--- src/rtl/ps2_rx_fifo_if.sv ---
// PS/2 receive pins plus the byte-queue read side shared with the 68k bus interface.
interface ps2_rx_fifo_if;
    logic       ps2_clk;
    logic       ps2_data;
    logic       pop;
    logic       err_clr;
    logic [7:0] read_reg;
    logic       rx_valid;
    logic       overflow;
    logic       frame_err;

    modport master (
        output ps2_clk, ps2_data, pop, err_clr,
        input  read_reg, rx_valid, overflow, frame_err
    );

    modport slave (
        input  ps2_clk, ps2_data, pop, err_clr,
        output read_reg, rx_valid, overflow, frame_err
    );
endinterface

--- src/rtl/ps2_rx_fifo.sv ---
// PS/2 device-to-host frame receiver feeding a small byte FIFO with sticky
// overflow and framing-error flags.
module ps2_rx_fifo #(
    parameter int FIFO_DEPTH     = 4,
    parameter int TIMEOUT_CYCLES = 2000
) (
    input logic         clk,
    input logic         rst,
    ps2_rx_fifo_if.slave bus
);
    localparam int PTR_W = $clog2(FIFO_DEPTH);
    localparam int CNT_W = PTR_W + 1;
    localparam int TMO_W = $clog2(TIMEOUT_CYCLES + 1);

    typedef enum logic [1:0] {IDLE, DATA, PARITY, STOP} state_t;

    logic             ps2_clk_p0, ps2_clk_p1, ps2_clk_p2;
    logic             ps2_data_p0, ps2_data_p1;
    logic             pop_q;
    logic             fall, pop_edge;
    state_t           state;
    logic [2:0]       bit_cnt;
    logic [TMO_W-1:0] tmo_cnt;
    logic [7:0]       shreg;
    logic             parity_bit;
    logic [7:0]       mem [FIFO_DEPTH];
    logic [PTR_W-1:0] rd_ptr, wr_ptr;
    logic [CNT_W-1:0] count;
    logic             full, good, stop_fall, push_req, do_push, do_pop;
    logic             tmo_hit, timeout, ovf_set, ferr_set;
    logic             overflow, frame_err;

    // Stage p0/p1: synchronise the pins; p2 holds the previous clock level
    always_ff @(posedge clk) begin
        if (rst) begin
            ps2_clk_p0  <= 1'b1;
            ps2_clk_p1  <= 1'b1;
            ps2_clk_p2  <= 1'b1;
            ps2_data_p0 <= 1'b1;
            ps2_data_p1 <= 1'b1;
            pop_q       <= 1'b0;
        end else begin
            ps2_clk_p0  <= bus.ps2_clk;
            ps2_clk_p1  <= ps2_clk_p0;
            ps2_clk_p2  <= ps2_clk_p1;
            ps2_data_p0 <= bus.ps2_data;
            ps2_data_p1 <= ps2_data_p0;
            pop_q       <= bus.pop;
        end
    end

    assign fall      = ps2_clk_p2 & ~ps2_clk_p1;
    assign pop_edge  = bus.pop & ~pop_q;
    assign tmo_hit   = (tmo_cnt == TMO_W'(TIMEOUT_CYCLES - 1));
    assign timeout   = (state != IDLE) && !fall && tmo_hit;
    assign stop_fall = (state == STOP) && fall;
    assign good      = ps2_data_p1 & (^{shreg, parity_bit});
    assign push_req  = stop_fall & good;
    assign full      = (count == CNT_W'(FIFO_DEPTH));
    assign do_pop    = pop_edge && (count != '0);
    // A pop in the same cycle frees a slot, so a push into a full queue still lands
    assign do_push   = push_req && (!full || do_pop);
    assign ovf_set   = push_req && full && !do_pop;
    assign ferr_set  = ((state == IDLE) && fall && ps2_data_p1) ||
                       (stop_fall && !good) || timeout;

    // Frame sequencer with mid-frame watchdog
    always_ff @(posedge clk) begin
        if (rst) begin
            state   <= IDLE;
            bit_cnt <= '0;
            tmo_cnt <= '0;
        end else if (state == IDLE) begin
            tmo_cnt <= '0;
            if (fall && !ps2_data_p1) begin
                state   <= DATA;
                bit_cnt <= '0;
            end
        end else if (!fall) begin
            if (tmo_hit) begin
                state   <= IDLE;
                tmo_cnt <= '0;
            end else begin
                tmo_cnt <= tmo_cnt + TMO_W'(1);
            end
        end else begin
            tmo_cnt <= '0;
            case (state)
                DATA: begin
                    if (bit_cnt == 3'd7) state <= PARITY;
                    else                 bit_cnt <= bit_cnt + 3'd1;
                end
                PARITY:  state <= STOP;
                default: state <= IDLE;
            endcase
        end
    end

    always_ff @(posedge clk) begin
        if (fall && state == DATA)   shreg      <= {ps2_data_p1, shreg[7:1]};
        if (fall && state == PARITY) parity_bit <= ps2_data_p1;
        if (do_push)                 mem[wr_ptr] <= shreg;
    end

    // Queue bookkeeping
    always_ff @(posedge clk) begin
        if (rst) begin
            rd_ptr <= '0;
            wr_ptr <= '0;
            count  <= '0;
        end else begin
            if (do_push) wr_ptr <= wr_ptr + PTR_W'(1);
            if (do_pop)  rd_ptr <= rd_ptr + PTR_W'(1);
            case ({do_push, do_pop})
                2'b10:   count <= count + CNT_W'(1);
                2'b01:   count <= count - CNT_W'(1);
                default: count <= count;
            endcase
        end
    end

    // Sticky flags: a set event beats a simultaneous clear
    always_ff @(posedge clk) begin
        if (rst) begin
            overflow  <= 1'b0;
            frame_err <= 1'b0;
        end else begin
            overflow  <= ovf_set  | (overflow  & ~bus.err_clr);
            frame_err <= ferr_set | (frame_err & ~bus.err_clr);
        end
    end

    assign bus.read_reg  = (count != '0) ? mem[rd_ptr] : 8'h00;
    assign bus.rx_valid  = (count != '0);
    assign bus.overflow  = overflow;
    assign bus.frame_err = frame_err;
endmodule
--- src/flat_wrapper.sv ---
// flat-port wrapper written by rule: the top's interface ports become plain ports
module ps2_rx_fifo_flat 
#(
    parameter int FIFO_DEPTH     = 4,
    parameter int TIMEOUT_CYCLES = 2000
)
  (clk, rst, bus_ps2_clk, bus_ps2_data, bus_pop, bus_err_clr, bus_read_reg, bus_rx_valid, bus_overflow, bus_frame_err);
  ps2_rx_fifo_if bus_i ();
  input logic clk;
  input logic rst;
  input wire logic [$bits(bus_i.ps2_clk)-1:0] bus_ps2_clk;
  input wire logic [$bits(bus_i.ps2_data)-1:0] bus_ps2_data;
  input wire logic [$bits(bus_i.pop)-1:0] bus_pop;
  input wire logic [$bits(bus_i.err_clr)-1:0] bus_err_clr;
  output wire logic [$bits(bus_i.read_reg)-1:0] bus_read_reg;
  output wire logic [$bits(bus_i.rx_valid)-1:0] bus_rx_valid;
  output wire logic [$bits(bus_i.overflow)-1:0] bus_overflow;
  output wire logic [$bits(bus_i.frame_err)-1:0] bus_frame_err;
  assign bus_i.ps2_clk = bus_ps2_clk;
  assign bus_i.ps2_data = bus_ps2_data;
  assign bus_i.pop = bus_pop;
  assign bus_i.err_clr = bus_err_clr;
  assign bus_read_reg = bus_i.read_reg;
  assign bus_rx_valid = bus_i.rx_valid;
  assign bus_overflow = bus_i.overflow;
  assign bus_frame_err = bus_i.frame_err;
  ps2_rx_fifo #(.FIFO_DEPTH(FIFO_DEPTH), .TIMEOUT_CYCLES(TIMEOUT_CYCLES)) u_core (.clk(clk), .rst(rst), .bus(bus_i));
endmodule
--- config.mk ---
export PLATFORM = ihp-sg13g2
export DESIGN_NAME = ps2_rx_fifo_flat
export DESIGN_NICKNAME = d
export VERILOG_FILES = /design/src/rtl/ps2_rx_fifo_if.sv /design/src/rtl/ps2_rx_fifo.sv /design/src/flat_wrapper.sv
export SDC_FILE = /design/constraint.sdc
export NUM_CORES = 1
export LEC_CHECK = 0
export ABC_AREA = 1
export BUFFER_PORTS_ARGS = -buffer_cell sg13g2_buf_4
export CORE_MARGIN = 35
export CORE_UTILIZATION = 40
export CTS_BUF_LIST = sg13g2_buf_8 sg13g2_buf_16
export CTS_CLUSTER_DIAMETER = 60
export DETAILED_ROUTE_END_ITERATION = 6
export GPL_TIMING_DRIVEN = 0
export PLACE_DENSITY = 0.59
export SLEW_MARGIN = 10
export SYNTH_ARGS = -nofsm -noshare
export SYNTH_HDL_FRONTEND = slang
export SYNTH_SLANG_ARGS = --single-unit
--- constraint.sdc ---
create_clock -name clk -period 2.7 [get_ports clk]
set_input_delay 0.54 -clock clk [delete_from_list [all_inputs] [get_ports clk]]
set_output_delay 0.54 -clock clk [all_outputs]
set_load 0.05 [all_outputs]
# Word-level counts from Yosys, hierarchy flattened
# Memory sizes are Yosys's and may differ from the RTL's. A register that Yosys moved wholly into a read port is not among the register bits.
# Index checks and enable logic that the tools add are counted.
[op_classes] add_sub_neg=6 mul=0 div_mod_pow=0 magnitude_cmp=0 eq_ne=11 n_shift=0 mux=17 bitwise=11 n_reduce_logical=32
[op_table] operator="$mux 3" n=5
[op_table] operator="$mux 2" n=7
[op_table] operator="$logic_and 1x1->1" n=13
[op_table] operator="$add 11x1->11 const B" n=1
[op_table] operator="$eq 11x11->1 const B" n=1
[op_table] operator="$reduce_xor 9->1" n=1
[op_table] operator="$mux 8" n=1
[op_table] operator="$reduce_bool 2->1" n=4
[op_table] operator="$add 3x1->3 const B" n=2
[op_table] operator="$and 1x1->1" n=6
[op_table] operator="$eq 2x2->1 const B" n=3
[op_table] operator="$eq 3x3->1 const B" n=2
[op_table] operator="$pmux 3 s2" n=1
[op_table] operator="$reduce_bool 3->1" n=2
[op_table] operator="$logic_not 1->1" n=5
[op_table] operator="$add 2x1->2 const B" n=2
[op_table] operator="$eq 2x1->1 const B" n=2
[op_table] operator="$ne 4x4->1 const B" n=1
[op_table] operator="$pmux 2 s2" n=1
[op_table] operator="$reduce_and 4->1" n=1
[op_table] operator="$reduce_or 4->1" n=1
[op_table] operator="$logic_or 1x1->1" n=3
[op_table] operator="$not 1->1" n=3
[op_table] operator="$reduce_and 3->1" n=1
[op_table] operator="other kinds (6)" n=8
[totals] regBits=40 latch_bits=0 mem_bits_rw=32 rom_bits=0 in_bits=6 output_inout_bits=11 wordCells=94 n_memories=1
[memory_table] name="u_core.mem" depth=4 word_bits=8 rd=1 rd_ports_with_merged_regs=1 write_ports=1 line_no="ps2_rx_fifo.sv:26" rtl="logic [7:0] mem [FIFO_DEPTH];"

# Longest topological paths before layout
# Gate-level depths: netlist of the first run.
[logic_depth] ltp_word=7 ltp_mapped=15 mapped_depth_nobuf=14

# Least setup slack after synthesis of the first run
# Ideal clock, no wire load.
[synth_timing] path_type="register -> output" startpoint="reg (tool-made name)" endpoint="out bus_read_reg[5]" arrival_ns=1.019 required_time_ns=2.160 path_slack_ns=1.141 stages_incl_launch_ff=7 path_buffers=2 path_cell_list="dfrbpq_1 > buf_1 > inv_1 > buf_1 > nand2b_1 > nand3_1 > a21oi_1"
[synth_rtl] item="end: declaration" line_no="flat_wrapper.sv:15" rtl="output wire logic [$bits(bus_i.read_reg)-1:0] bus_read_reg;"

==> flow_metrics.py, run 1 <==
metrics = {
    "run_status": {
        "outcome": "finished with violations",
        "violations": "max-fanout violations",
    },
    "clock_network": {
        "clk_pin_slew_worst_paths_ns": 0.03,
        "clock_root_buffer_master": "sg13g2_buf_8",
        "clk_path_buf_depth": 2,
        "cts_tree": "built",
        "htree_num_levels": 4,
        "clock_insertion_delay_at_the_later_pin_of_the_skew_report_ns": 0.29,
        "tritoncts_num_sinks": 74,
        "cts-resized-gates": 0,
        "cts_made_buffers": 17,
        "cts_post_setup_buffers_inserted": 0,
        "ctsHoldBuffers": 0,
    },
    "timing": {
        "layout_min_cycle_time_ns": 2.201,
        "tightestPinTransition_ns": 0.2551,
        "slew_headroom": 0.8983,
        "slew_viol_final": 0,
        "finalSetupViolations": 0,
        "finClkSkew_ns": 0.004422,
        "timing.hold.ws_ns": 0.2643,
        "finalSetupTns_ns": 0,
        "layout_setup_ws_ns": 0.4988,
        "final_min_period_over_clock_period": 0.8153,
        "max_clock_freq_mhz": 454.3,
        "rsz0062_at_grt": "no",
        "drv_fanout": 1,
        "report.final.hold_viol_count": 0,
    },
    "finish": {
        "insertedDiodeCount": 0,
        "drive_gt1_frac": 0.1069,
        "syn_to_final_growth_pct": 25.86,
        "layout.nets": 526,
        "fillCellCount": 872,
        "final_util": 0.5242,
    },
    "synth": {
        "ys_seq_elements": 74,
        "syn_inst": 399,
        "synth_comb_area_leader": "simple AND/OR/NAND/NOR gates",
        "netlist-cell-type-count": 31,
        "ys_top_cells_by_count": "74 x sg13g2_dfrbpq_1, 67 x sg13g2_nand2_1, 55 x sg13g2_o21ai_1",
        "synth.area.mux_share": 0,
        "synth_most_common_cell": "sg13g2_dfrbpq_1",
        "synth_area_leaders": "sg13g2_dfrbpq_1 57%, sg13g2_o21ai_1 7.9%, sg13g2_nand2_1 7.7%",
        "post_synthesis_xor_xnor_area_fraction": 0.01145,
        "complex_gate_fraction_of_the_synthesized_area": 0.1171,
        "ys.flop_type": "sg13g2_dfrbpq_1",
        "synth-simple-area-share": 0.2357,
        "synth_largest_area_cell": "sg13g2_dfrbpq_1",
        "syn-mean-instance-area_um2": 15.88,
        "synth_top_cell_area_share": 0.5722,
        "mappedNetlistArea_um2": 6336,
        "share_of_the_yosys_chip_area_belonging_to_registers": 0.5722,
        "synth.yosys.warnings": 1,
    },
    "critical_path": {
        "endpoint": "bus_read_reg[3]",
        "worst_r2r_path_depth": 13,
        "critical_path.reg2reg.endpoint": "u_core.mem[3][6]",
        "max_stage_delay_ns": 0.18,
        "criticalPathCategory": "reg2out",
        "critical_path_required_ns": 2.16,
        "cp.depth": 9,
        "worstPathCellList": "buf_1, buf_1, inv_1, buf_1, buf_1, a21oi_1, o21ai_1, a21oi_1, buf_4",
        "crit_path_end_kind": "output pin",
        "worst_ep_arrival_time_ns": 1.66,
        "worst_path_most_repeated_cell": "sg13g2_buf_1",
        "critical_path.n_buffers_inverters": 6,
        "rr_startpoint": "u_core.count[0]",
        "startpoint_type": "register",
        "top_fanout_value_on_the_critical_path": 8,
        "reg2reg_setup_slack_ns": 0.78,
        "family_with_the_most_delay_on_the_worst_path": "buffers and inverters",
        "crit_path_top_delay_cell": "sg13g2_buf_1",
    },
    "drt": {
        "aggregate_routed_wire_length_um": 10460,
        "first_iter_violations": 78,
        "drt-wirelength-per-cell_um": 19.96,
        "antenna_left": 0,
        "detail_route.first_pass.iterations": 4,
        "drc": 0,
        "detail_route.vias_per_cell": 5.250,
        "via_count": 2751,
    },
    "global_route": {
        "overflow": 0,
        "grt_pass1_vias": 2762,
        "first_pass_grt_wire_length_um": 16920,
        "grt_usage": 0.03806,
        "grt_max_degree": 17,
        "initial_antenna_violation_count": 0,
    },
    "place": {
        "gp_congestion": 0.4880,
        "place.port_buffers": 16,
        "placement_setup_slack_ns": 0.6749,
        "dp.final_hpwl_um": 8185,
    },
    "pwr": {
        "irDropWorstVdd_uv": 13820,
        "design_power_total_mw": 3.325,
        "p_per_area_nw_per_um2": 417.0,
        "power.leakage_nw": 493.7,
    },
    "floorplanning": {
        "floorplan.initialDensity": 0.4165,
        "die-width_um": 195.9,
        "coreArea_um2": 15210,
        "taps": 0,
        "floorplan.io_pins": 17,
        "floorplan.die_area_um2": 38360,
        "die_y_um": 195.9,
        "floorplan.rows": 32,
    },
    "worst_hold_path": {
        "holdCritPathClass": "reg2reg",
        "hold-path-cell-count": 1,
    },
    "flow_run": {
        "drv_cap": 0,
    },
}
[report_power, final]
part / total, mW / switching (mW) / internal (mW)
Sequential: 1.61 / 0.0347 / 1.58
Clock: 1.26 / 0.372 / 0.892
Combinational: 0.448 / 0.295 / 0.153
[logic make-up after synthesis]
family,after synthesis
xor gates and xnor gates,5
AOI/OAI and AO/OA,81
DFF,74
and+or+nand+nor,179
other,1
buffers and inverters,59
[layer usage]
metal / wire length (µm) / GRT usage / part of all wire
Metal5: 16 / 0 / 0.0015
Metal4: 174 / 0 / 0.017
Metal3: 4744 / 0.06585 / 0.45
Metal2: 5523 / 0.08834 / 0.53
[worst min-delay path by stage]
stage | start | slack, ns | to
3_5_place_dp | u_core.ps2_data_p0 | 0.26 | u_core.ps2_data_p1
3_3_place_gp | u_core.ps2_clk_p0 | 0.26 | u_core.ps2_clk_p1
6_report | u_core.ps2_data_p0 | 0.26 | u_core.ps2_data_p1
4_1_cts | u_core.ps2_data_p0 | 0.27 | u_core.ps2_data_p1
2_1_floorplan | u_core.tmo_cnt[0] | 0.25 | u_core.tmo_cnt[0]
5_1_grt | u_core.ps2_clk_p0 | 0.27 | u_core.ps2_clk_p1
[worst register-to-register path, stage by stage (launching register included)]
cell and delay, ns:
sg13g2_dfrbpq_1 0.20, sg13g2_nor2_2 0.06, sg13g2_nand2_1 0.06, sg13g2_inv_2 0.05, sg13g2_buf_1 0.16, sg13g2_nor3_2 0.20, sg13g2_inv_2 0.08, sg13g2_nand3_1 0.09
sg13g2_nor2b_2 0.16, sg13g2_and2_2 0.16, sg13g2_nand2_2 0.15, sg13g2_buf_8 0.12, sg13g2_buf_1 0.16, sg13g2_o21ai_1 0.13
[cells in the final DEF (no fill, tap or decap), types with 5 or more instances in the layout]
cell type,count
sg13g2_nand2_2,5
sg13g2_nor2b_1,5
sg13g2_tiehi,74
sg13g2_nor2_1,30
sg13g2_nand2b_1,21
sg13g2_buf_16,16
sg13g2_nor3_1,19
sg13g2_a21oi_1,24
sg13g2_inv_1,45
sg13g2_buf_4,17
sg13g2_nand2_1,67
sg13g2_dfrbpq_1,74
sg13g2_nand3_1,20
sg13g2_o21ai_1,55
sg13g2_buf_1,21
[area by class of cell]
class / instances / area, µm² / share of cell area
inverter: 45 / 263.1 / 0.03299
clock inverter: 6 / 32.66 / 0.004096
sequential: 74 / 3625 / 0.4546
tie: 74 / 537.1 / 0.06735
buffer: 14 / 132.5 / 0.01661
multi-input combinational: 265 / 2308 / 0.2894
timing repair buffer: 29 / 326.6 / 0.04096
clock buffer: 17 / 749.3 / 0.09397
[flip-flops by register name (all words and copies together), names as in the netlist, named ones only]
name	cells
u_core.shreg	8
u_core.bus.frame_err	1
u_core.ps2_clk_p0	1
u_core.ps2_clk_p1	1
u_core.wr_ptr	2
u_core.bus.overflow	1
u_core.ps2_clk_p2	1
u_core.rd_ptr	2
u_core.tmo_cnt	11
u_core.ps2_data_p0	1
u_core.count	3
u_core.pop_q	1
u_core.parity_bit	1
u_core.ps2_data_p1	1
u_core.mem	32
u_core.state	2
u_core.bit_cnt	3
[metrics by stage]
| stage | std cells | cell area [µm²] |
|---|---|---|
| CTS | 524 | 7974 |
| detailed placement | 501 | 7192 |
| finish | 524 | 7974 |
| global route | 524 | 7974 |
| global placement | 488 | 7098 |
| floorplan | 472 | 6866 |
Power figures use the tool's default switching activity.
==> run 2, diff against run 1 <==
Settings changed: PLACE_DENSITY 0.59 to 0.61.
Clock period 2.7 ns to 2 ns, I/O delays scaled along.
==> flow_metrics.py, run 2 (synthesis gave the netlist of run 1 again) <==
metrics = {
    "run_status": {
        "outcome": "finished with violations",
        "violations": "max-fanout violations",
    },
    "finish": {
        "insertedDiodeCount": 0,
        "seq_area_um2": 3625,
        "final_cells": 527,
        "syn_to_final_growth_pct": 26.40,
        "area_occupied_by_multi_input_gates_um2": 2308,
        "drive_gt1_frac": 0.1139,
        "flip_flop_count_of_the_largest_register_all_copies_and_words_added": 32,
        "max_flop_register": "u_core.mem",
        "most-common-layout-cells": "74 x sg13g2_dfrbpq_1, 74 x sg13g2_tiehi, 67 x sg13g2_nand2_1",
        "top_regs": "u_core.mem (32), u_core.tmo_cnt (11), u_core.shreg (8)",
        "fillCellCount": 876,
        "fin_area_um2": 8009,
        "layout.nets": 529,
    },
    "critical_path": {
        "max_stage_delay_ns": 0.17,
        "critical_path_required_ns": 1.60,
        "top_fanout_value_on_the_critical_path": 8,
        "criticalPathCategory": "reg2out",
        "critical_path.n_buffers_inverters": 6,
        "family_with_the_most_delay_on_the_worst_path": "buffers and inverters",
        "worst_ep_arrival_time_ns": 1.46,
        "crit_path_end_kind": "output pin",
        "startpoint_type": "register",
        "worstPathCellList": "buf_1, buf_4, inv_2, buf_1, buf_2, a21oi_1, o21ai_1, a21oi_1, buf_4",
        "crit_path_top_delay_cell": "sg13g2_dfrbpq_1",
    },
    "clock_network": {
        "ctsHoldBuffers": 0,
        "cts_made_buffers": 17,
        "clk_path_buf_depth": 2,
        "clk_pin_slew_worst_paths_ns": 0.03,
        "htree_num_levels": 4,
        "clock_root_buffer_master": "sg13g2_buf_8",
        "tritoncts_num_sinks": 74,
        "cts_tree": "built",
        "clock_insertion_delay_at_the_later_pin_of_the_skew_report_ns": 0.29,
    },
    "place": {
        "detailed_place.area_um2": 7192,
        "place.port_buffers": 16,
        "dp.final_hpwl_um": 8185,
        "gp_congestion": 0.4892,
        "place_inst": 501,
    },
    "drt": {
        "dr_wl_metal4_um": 80,
        "drc": 0,
        "detail_route.first_pass.iterations": 4,
        "aggregate_routed_wire_length_um": 10690,
        "antenna_left": 0,
        "drt-wirelength-per-cell_um": 20.29,
        "first_iter_violations": 77,
        "metal3_wirelength_um": 4969,
        "via_count": 2737,
        "detail_route.vias_per_cell": 5.194,
        "wl_metal2_um": 5644,
    },
    "worst_hold_path": {
        "holdCritPathClass": "reg2reg",
    },
    "floorplanning": {
        "floorplan.io_pins": 17,
        "floorplan.die_area_um2": 38360,
        "die_y_um": 195.9,
        "floorplan.initialDensity": 0.4165,
        "coreArea_um2": 15210,
        "taps": 0,
        "floorplan.rows": 32,
        "die-width_um": 195.9,
    },
    "pwr": {
        "p_sw_mw": 0.9691,
        "power.switching_fraction": 0.2140,
        "irDropWorstVdd_uv": 6771,
        "p_comb_frac": 0.141,
        "share_clk_of_total_power": 0.377,
        "internal-power_mw": 3.559,
        "p_per_area_nw_per_um2": 565.5,
        "design_power_total_mw": 4.529,
        "power.leakage_nw": 492.0,
        "power.sequential.fraction": 0.481,
    },
    "timing": {
        "finClkSkew_ns": 0.003693,
        "tightestPinTransition_ns": 0.2612,
        "max_clock_freq_mhz": 539.0,
        "slew_headroom": 0.8958,
        "report.final.hold_viol_count": 0,
        "final_min_period_over_clock_period": 0.9276,
        "rsz0062_at_grt": "no",
        "finalSetupTns_ns": 0,
        "drv_fanout": 1,
        "finalSetupViolations": 0,
        "timing.hold.ws_ns": 0.2626,
        "layout_min_cycle_time_ns": 1.855,
        "slew_viol_final": 0,
    },
    "global_route": {
        "grt_pass1_vias": 2859,
        "grt_usage": 0.03881,
        "overflow": 0,
        "initial_antenna_violation_count": 0,
        "grt_max_degree": 17,
        "first_pass_grt_wire_length_um": 17220,
    },
    "flow_run": {
        "drv_cap": 0,
    },
}
-- run 2: cell count changes in the layout (fill, tap and decap cells not counted) --
cell,before,now
sg13g2_buf_2,4,6
sg13g2_inv_1,45,44
sg13g2_inv_2,4,5
sg13g2_buf_4,17,18
-- run 2: area by class of cell --
type                    instances  area share
tie cells                      74     0.06706
flip-flops and latches         74      0.4527
multi-input cells             265      0.2882
inverters                      45     0.03308
clock buffers                  17     0.09357
clock inverters                 6    0.004078
repair buffers                 32     0.04486
plain buffers                  14     0.01654
-- run 2: final timing paths --
| path | startpoint | endpoint | slack [ns] | cells past startpoint |
|---|---|---|---|---|
| setup / recovery | register | bus_read_reg[4] | 0.14 | 9 |
| setup reg to reg | u_core.count[0] | u_core.mem[3][5] | 0.20 | 13 |
| hold / removal | u_core.ps2_data_p0 | u_core.ps2_data_p1 | 0.26 | 1 |
| hold reg to reg | u_core.ps2_data_p0 | u_core.ps2_data_p1 | 0.26 | 1 |
-- run 2: timing repair --
item / in CTS / in global routing
setup buffers: 0 / 3
endpoints found under the setup margin: 6 / 27
resized for setup: 2 / 3
pin swaps: 0 / 2
-- run 2: per-stage QoR --
stage / setup slack (ns) / util
6_report: 0.1448 / 0.5265
5_1_grt: 0.008271 / 0.5265
4_1_cts: 0.04448 / 0.5245
3_5_place_dp: 0.07121 / 0.4728
3_3_place_gp: 0.3326 / 0.4666
2_1_floorplan: 0.4601 / -
-- run 2: worst reg2reg max path: cells and delay by family, from the launching register on --
| family | cells | stage delay, ns |
|---|---|---|
| DFF | 1 | 0.21 |
| and+or+nand+nor | 7 | 0.83 |
| AOI/OAI and AO/OA | 1 | 0.12 |
| buffers and inverters | 5 | 0.53 |
-- run 2: power groups by stage --
stage	combinational, mW	sequential [mW]	clock, mW
final	0.640	2.18	1.71
after global routing	0.712	2.19	1.79
after CTS	0.625	2.18	1.73
after detailed placement	0.619	2.20	0
after global placement	0.575	2.19	0
after floorplan	0.429	2.19	0
-- run 2: layer usage --
metal | vias up | GRT usage | share of wire
Metal5 | - | 0 | 0
Metal4 | 0 | 0 | 0.0075
Metal3 | 20 | 0.06825 | 0.46
Metal2 | 1175 | 0.08868 | 0.53
Metal1 | 1542 | - | -
==> run 3, diff against run 2 <==
Settings changed: ABC_AREA 1 to unset.
==> flow_metrics.py, run 3 <==
metrics = {
    "clock_network": {
        "htree_num_levels": 4,
        "cts_tree": "built",
        "ctsHoldBuffers": 0,
        "clk_path_buf_depth": 2,
        "clock_insertion_delay_at_the_later_pin_of_the_skew_report_ns": 0.29,
        "tritoncts_num_sinks": 74,
        "cts_made_buffers": 17,
        "clk_pin_slew_worst_paths_ns": 0.03,
        "clock_root_buffer_master": "sg13g2_buf_8",
    },
    "synth": {
        "synth_largest_area_cell": "sg13g2_dfrbpq_1",
        "synth_top_cell_area_share": 0.5646,
        "ys.flop_type": "sg13g2_dfrbpq_1",
        "synth_most_common_cell": "sg13g2_dfrbpq_1",
        "syn-mean-instance-area_um2": 21.77,
        "synth_area_leaders": "sg13g2_dfrbpq_1 56%, sg13g2_mux2_1 12%, sg13g2_mux4_1 4.7%",
        "ys_seq_elements": 74,
        "syn_inst": 295,
        "synth.yosys.warnings": 1,
        "share_of_the_yosys_chip_area_belonging_to_registers": 0.5646,
        "netlist-cell-type-count": 31,
        "ys_top_cells_by_count": "74 x sg13g2_dfrbpq_1, 44 x sg13g2_mux2_1, 32 x sg13g2_nor2_1",
        "mappedNetlistArea_um2": 6421,
    },
    "critical_path": {
        "crit_path_top_delay_cell": "sg13g2_nand4_1",
        "max_stage_delay_ns": 0.20,
        "top_fanout_value_on_the_critical_path": 8,
        "critical_path.reg2reg.endpoint": "u_core.mem[1][3]",
        "critical_path_required_ns": 2.17,
        "criticalPathCategory": "reg2reg",
        "startpoint_type": "register",
        "worst_r2r_path_depth": 10,
        "crit_path_end_kind": "register",
        "critical_path.n_buffers_inverters": 5,
        "rr_startpoint": "u_core.state[0]",
        "worst_ep_arrival_time_ns": 1.99,
        "family_with_the_most_delay_on_the_worst_path": "buffers and inverters",
        "worstPathCellList": "buf_8, buf_1, nand4_1, or2_1, mux2_2, buf_8, buf_1, nor4_2, buf_4, mux2_1",
        "reg2reg_setup_slack_ns": 0.18,
    },
    "drt": {
        "aggregate_routed_wire_length_um": 9453,
        "drc": 0,
        "detail_route.first_pass.iterations": 4,
        "detail_route.vias_per_cell": 5.352,
        "antenna_left": 0,
        "wl_metal2_um": 5170,
        "via_count": 2253,
        "dr_wl_metal4_um": 122,
        "drt-wirelength-per-cell_um": 22.45,
        "first_iter_violations": 86,
        "metal3_wirelength_um": 4160,
    },
    "place": {
        "placement_setup_slack_ns": -0.2560,
        "dp.final_hpwl_um": 6621,
        "detailed_place.area_um2": 7241,
        "place_inst": 392,
        "place.port_buffers": 16,
        "gp_congestion": 0.4621,
    },
    "run_status": {
        "outcome": "finished with violations",
        "violations": "max-fanout violations",
    },
    "timing": {
        "drv_fanout": 1,
        "rsz0062_at_grt": "no",
        "final_min_period_over_clock_period": 0.9097,
        "layout_setup_ws_ns": 0.1806,
        "report.final.hold_viol_count": 0,
        "slew_viol_final": 0,
        "slew_headroom": 0.8265,
        "tightestPinTransition_ns": 0.4352,
        "max_clock_freq_mhz": 549.6,
        "finClkSkew_ns": 0.005424,
        "layout_min_cycle_time_ns": 1.819,
        "timing.hold.ws_ns": 0.2662,
        "finalSetupTns_ns": 0,
        "finalSetupViolations": 0,
    },
    "floorplanning": {
        "floorplan.initialDensity": 0.4205,
        "floorplan.die_area_um2": 38690,
        "floorplan.rows": 32,
        "floorplan.io_pins": 17,
        "taps": 0,
        "die-width_um": 196.7,
        "die_y_um": 196.7,
        "coreArea_um2": 15270,
    },
    "global_route": {
        "grt_usage": 0.03411,
        "initial_antenna_violation_count": 0,
        "grt_max_degree": 17,
        "grt_pass1_vias": 2379,
        "first_pass_grt_wire_length_um": 14950,
        "overflow": 0,
    },
    "pwr": {
        "design_power_total_mw": 3.770,
        "power.leakage_nw": 497.3,
        "p_per_area_nw_per_um2": 463.6,
        "irDropWorstVdd_uv": 9904,
    },
    "worst_hold_path": {
        "hold-path-cell-count": 2,
        "worst_hold_startpoint": "bus_pop",
        "holdCritPathClass": "in2reg",
        "hold_path_end": "u_core.pop_q",
    },
    "finish": {
        "drive_gt1_frac": 0.1188,
        "flip_flop_count_of_the_largest_register_all_copies_and_words_added": 32,
        "max_flop_register": "u_core.mem",
        "most-common-layout-cells": "74 x sg13g2_dfrbpq_1, 74 x sg13g2_tiehi, 44 x sg13g2_mux2_1",
        "final_cells": 421,
        "layout.nets": 423,
        "fin_area_um2": 8132,
        "syn_to_final_growth_pct": 26.65,
        "final_util": 0.5326,
        "top_regs": "u_core.mem (32), u_core.tmo_cnt (11), u_core.shreg (8)",
        "insertedDiodeCount": 0,
    },
    "flow_run": {
        "drv_cap": 0,
    },
}
-- run 3: changes by cell type in the layout (fill, tap and decap cells not counted), moves of 7 or more --
cell | previous run | this run
sg13g2_a21oi_1 | 24 | 9
sg13g2_inv_1 | 44 | 12
sg13g2_mux2_1 | 0 | 44
sg13g2_mux4_1 | 0 | 8
sg13g2_nand2_1 | 67 | 11
sg13g2_nand2b_1 | 21 | 7
sg13g2_nand3_1 | 20 | 7
sg13g2_nor2b_1 | 5 | 17
sg13g2_nor3_1 | 19 | 7
sg13g2_o21ai_1 | 55 | 7
sg13g2_or2_1 | 0 | 8
sg13g2_xnor2_1 | 4 | 13
sg13g2_xor2_1 | 1 | 8
-- run 3: repair_timing --
| item | 4_1_cts | 5_1_grt |
|---|---|---|
| setup buffers | 3 | 3 |
| cloned | 0 | 0 |
| pin swaps | 2 | 3 |
| gates resized for setup | 0 | 1 |
| endpoints found under the setup margin | 16 | 28 |
-- run 3: how the worst max path moves through the flow --
stage | start | endpoint | slack (ns) | cells after the start
floorplan | u_core.shreg[7] | u_core.mem[0][1] | 0.37 | 7
global placement | u_core.shreg[7] | u_core.mem[1][4] | -0.07 | 7
detailed placement | u_core.shreg[7] | u_core.mem[1][3] | -0.26 | 8
CTS | u_core.shreg[5] | u_core.mem[2][3] | 0.03 | 6
global route | u_core.shreg[7] | u_core.mem[1][4] | 0.06 | 9
finish | u_core.state[0] | u_core.mem[1][3] | 0.18 | 10
-- run 3: layer usage --
metal,share of wire,global-route usage
Metal5,0,0
Metal3,0.44,0.05583
Metal4,0.013,0
Metal2,0.55,0.08331
-- run 3: area by class of cell --
class                      count  area [µm²]
timing repair buffer          30       391.9
clock inverter                 6       32.66
tie                           74       537.1
inverter                       6       32.66
fill                         832        7138
multi-input combinational    204        2651
buffer                        10       112.5
sequential                    74        3625
clock buffer                  17       749.3
-- run 3: logic make-up after synthesis --
logic type | Yosys count | share of synthesized area
other cells | 1 | 0.001130
compound gates | 20 | 0.03080
simple gates | 110 | 0.1585
mux | 53 | 0.1749
flops | 74 | 0.5646
xor+xnor | 21 | 0.04747
buf+inv | 16 | 0.02261
-- run 3: power by group --
group	switching (mW)	total [mW]	internal, mW
clock network	0.493	1.70	1.20
registers	0.00607	2.01	2.01
logic	0.0375	0.0611	0.0235
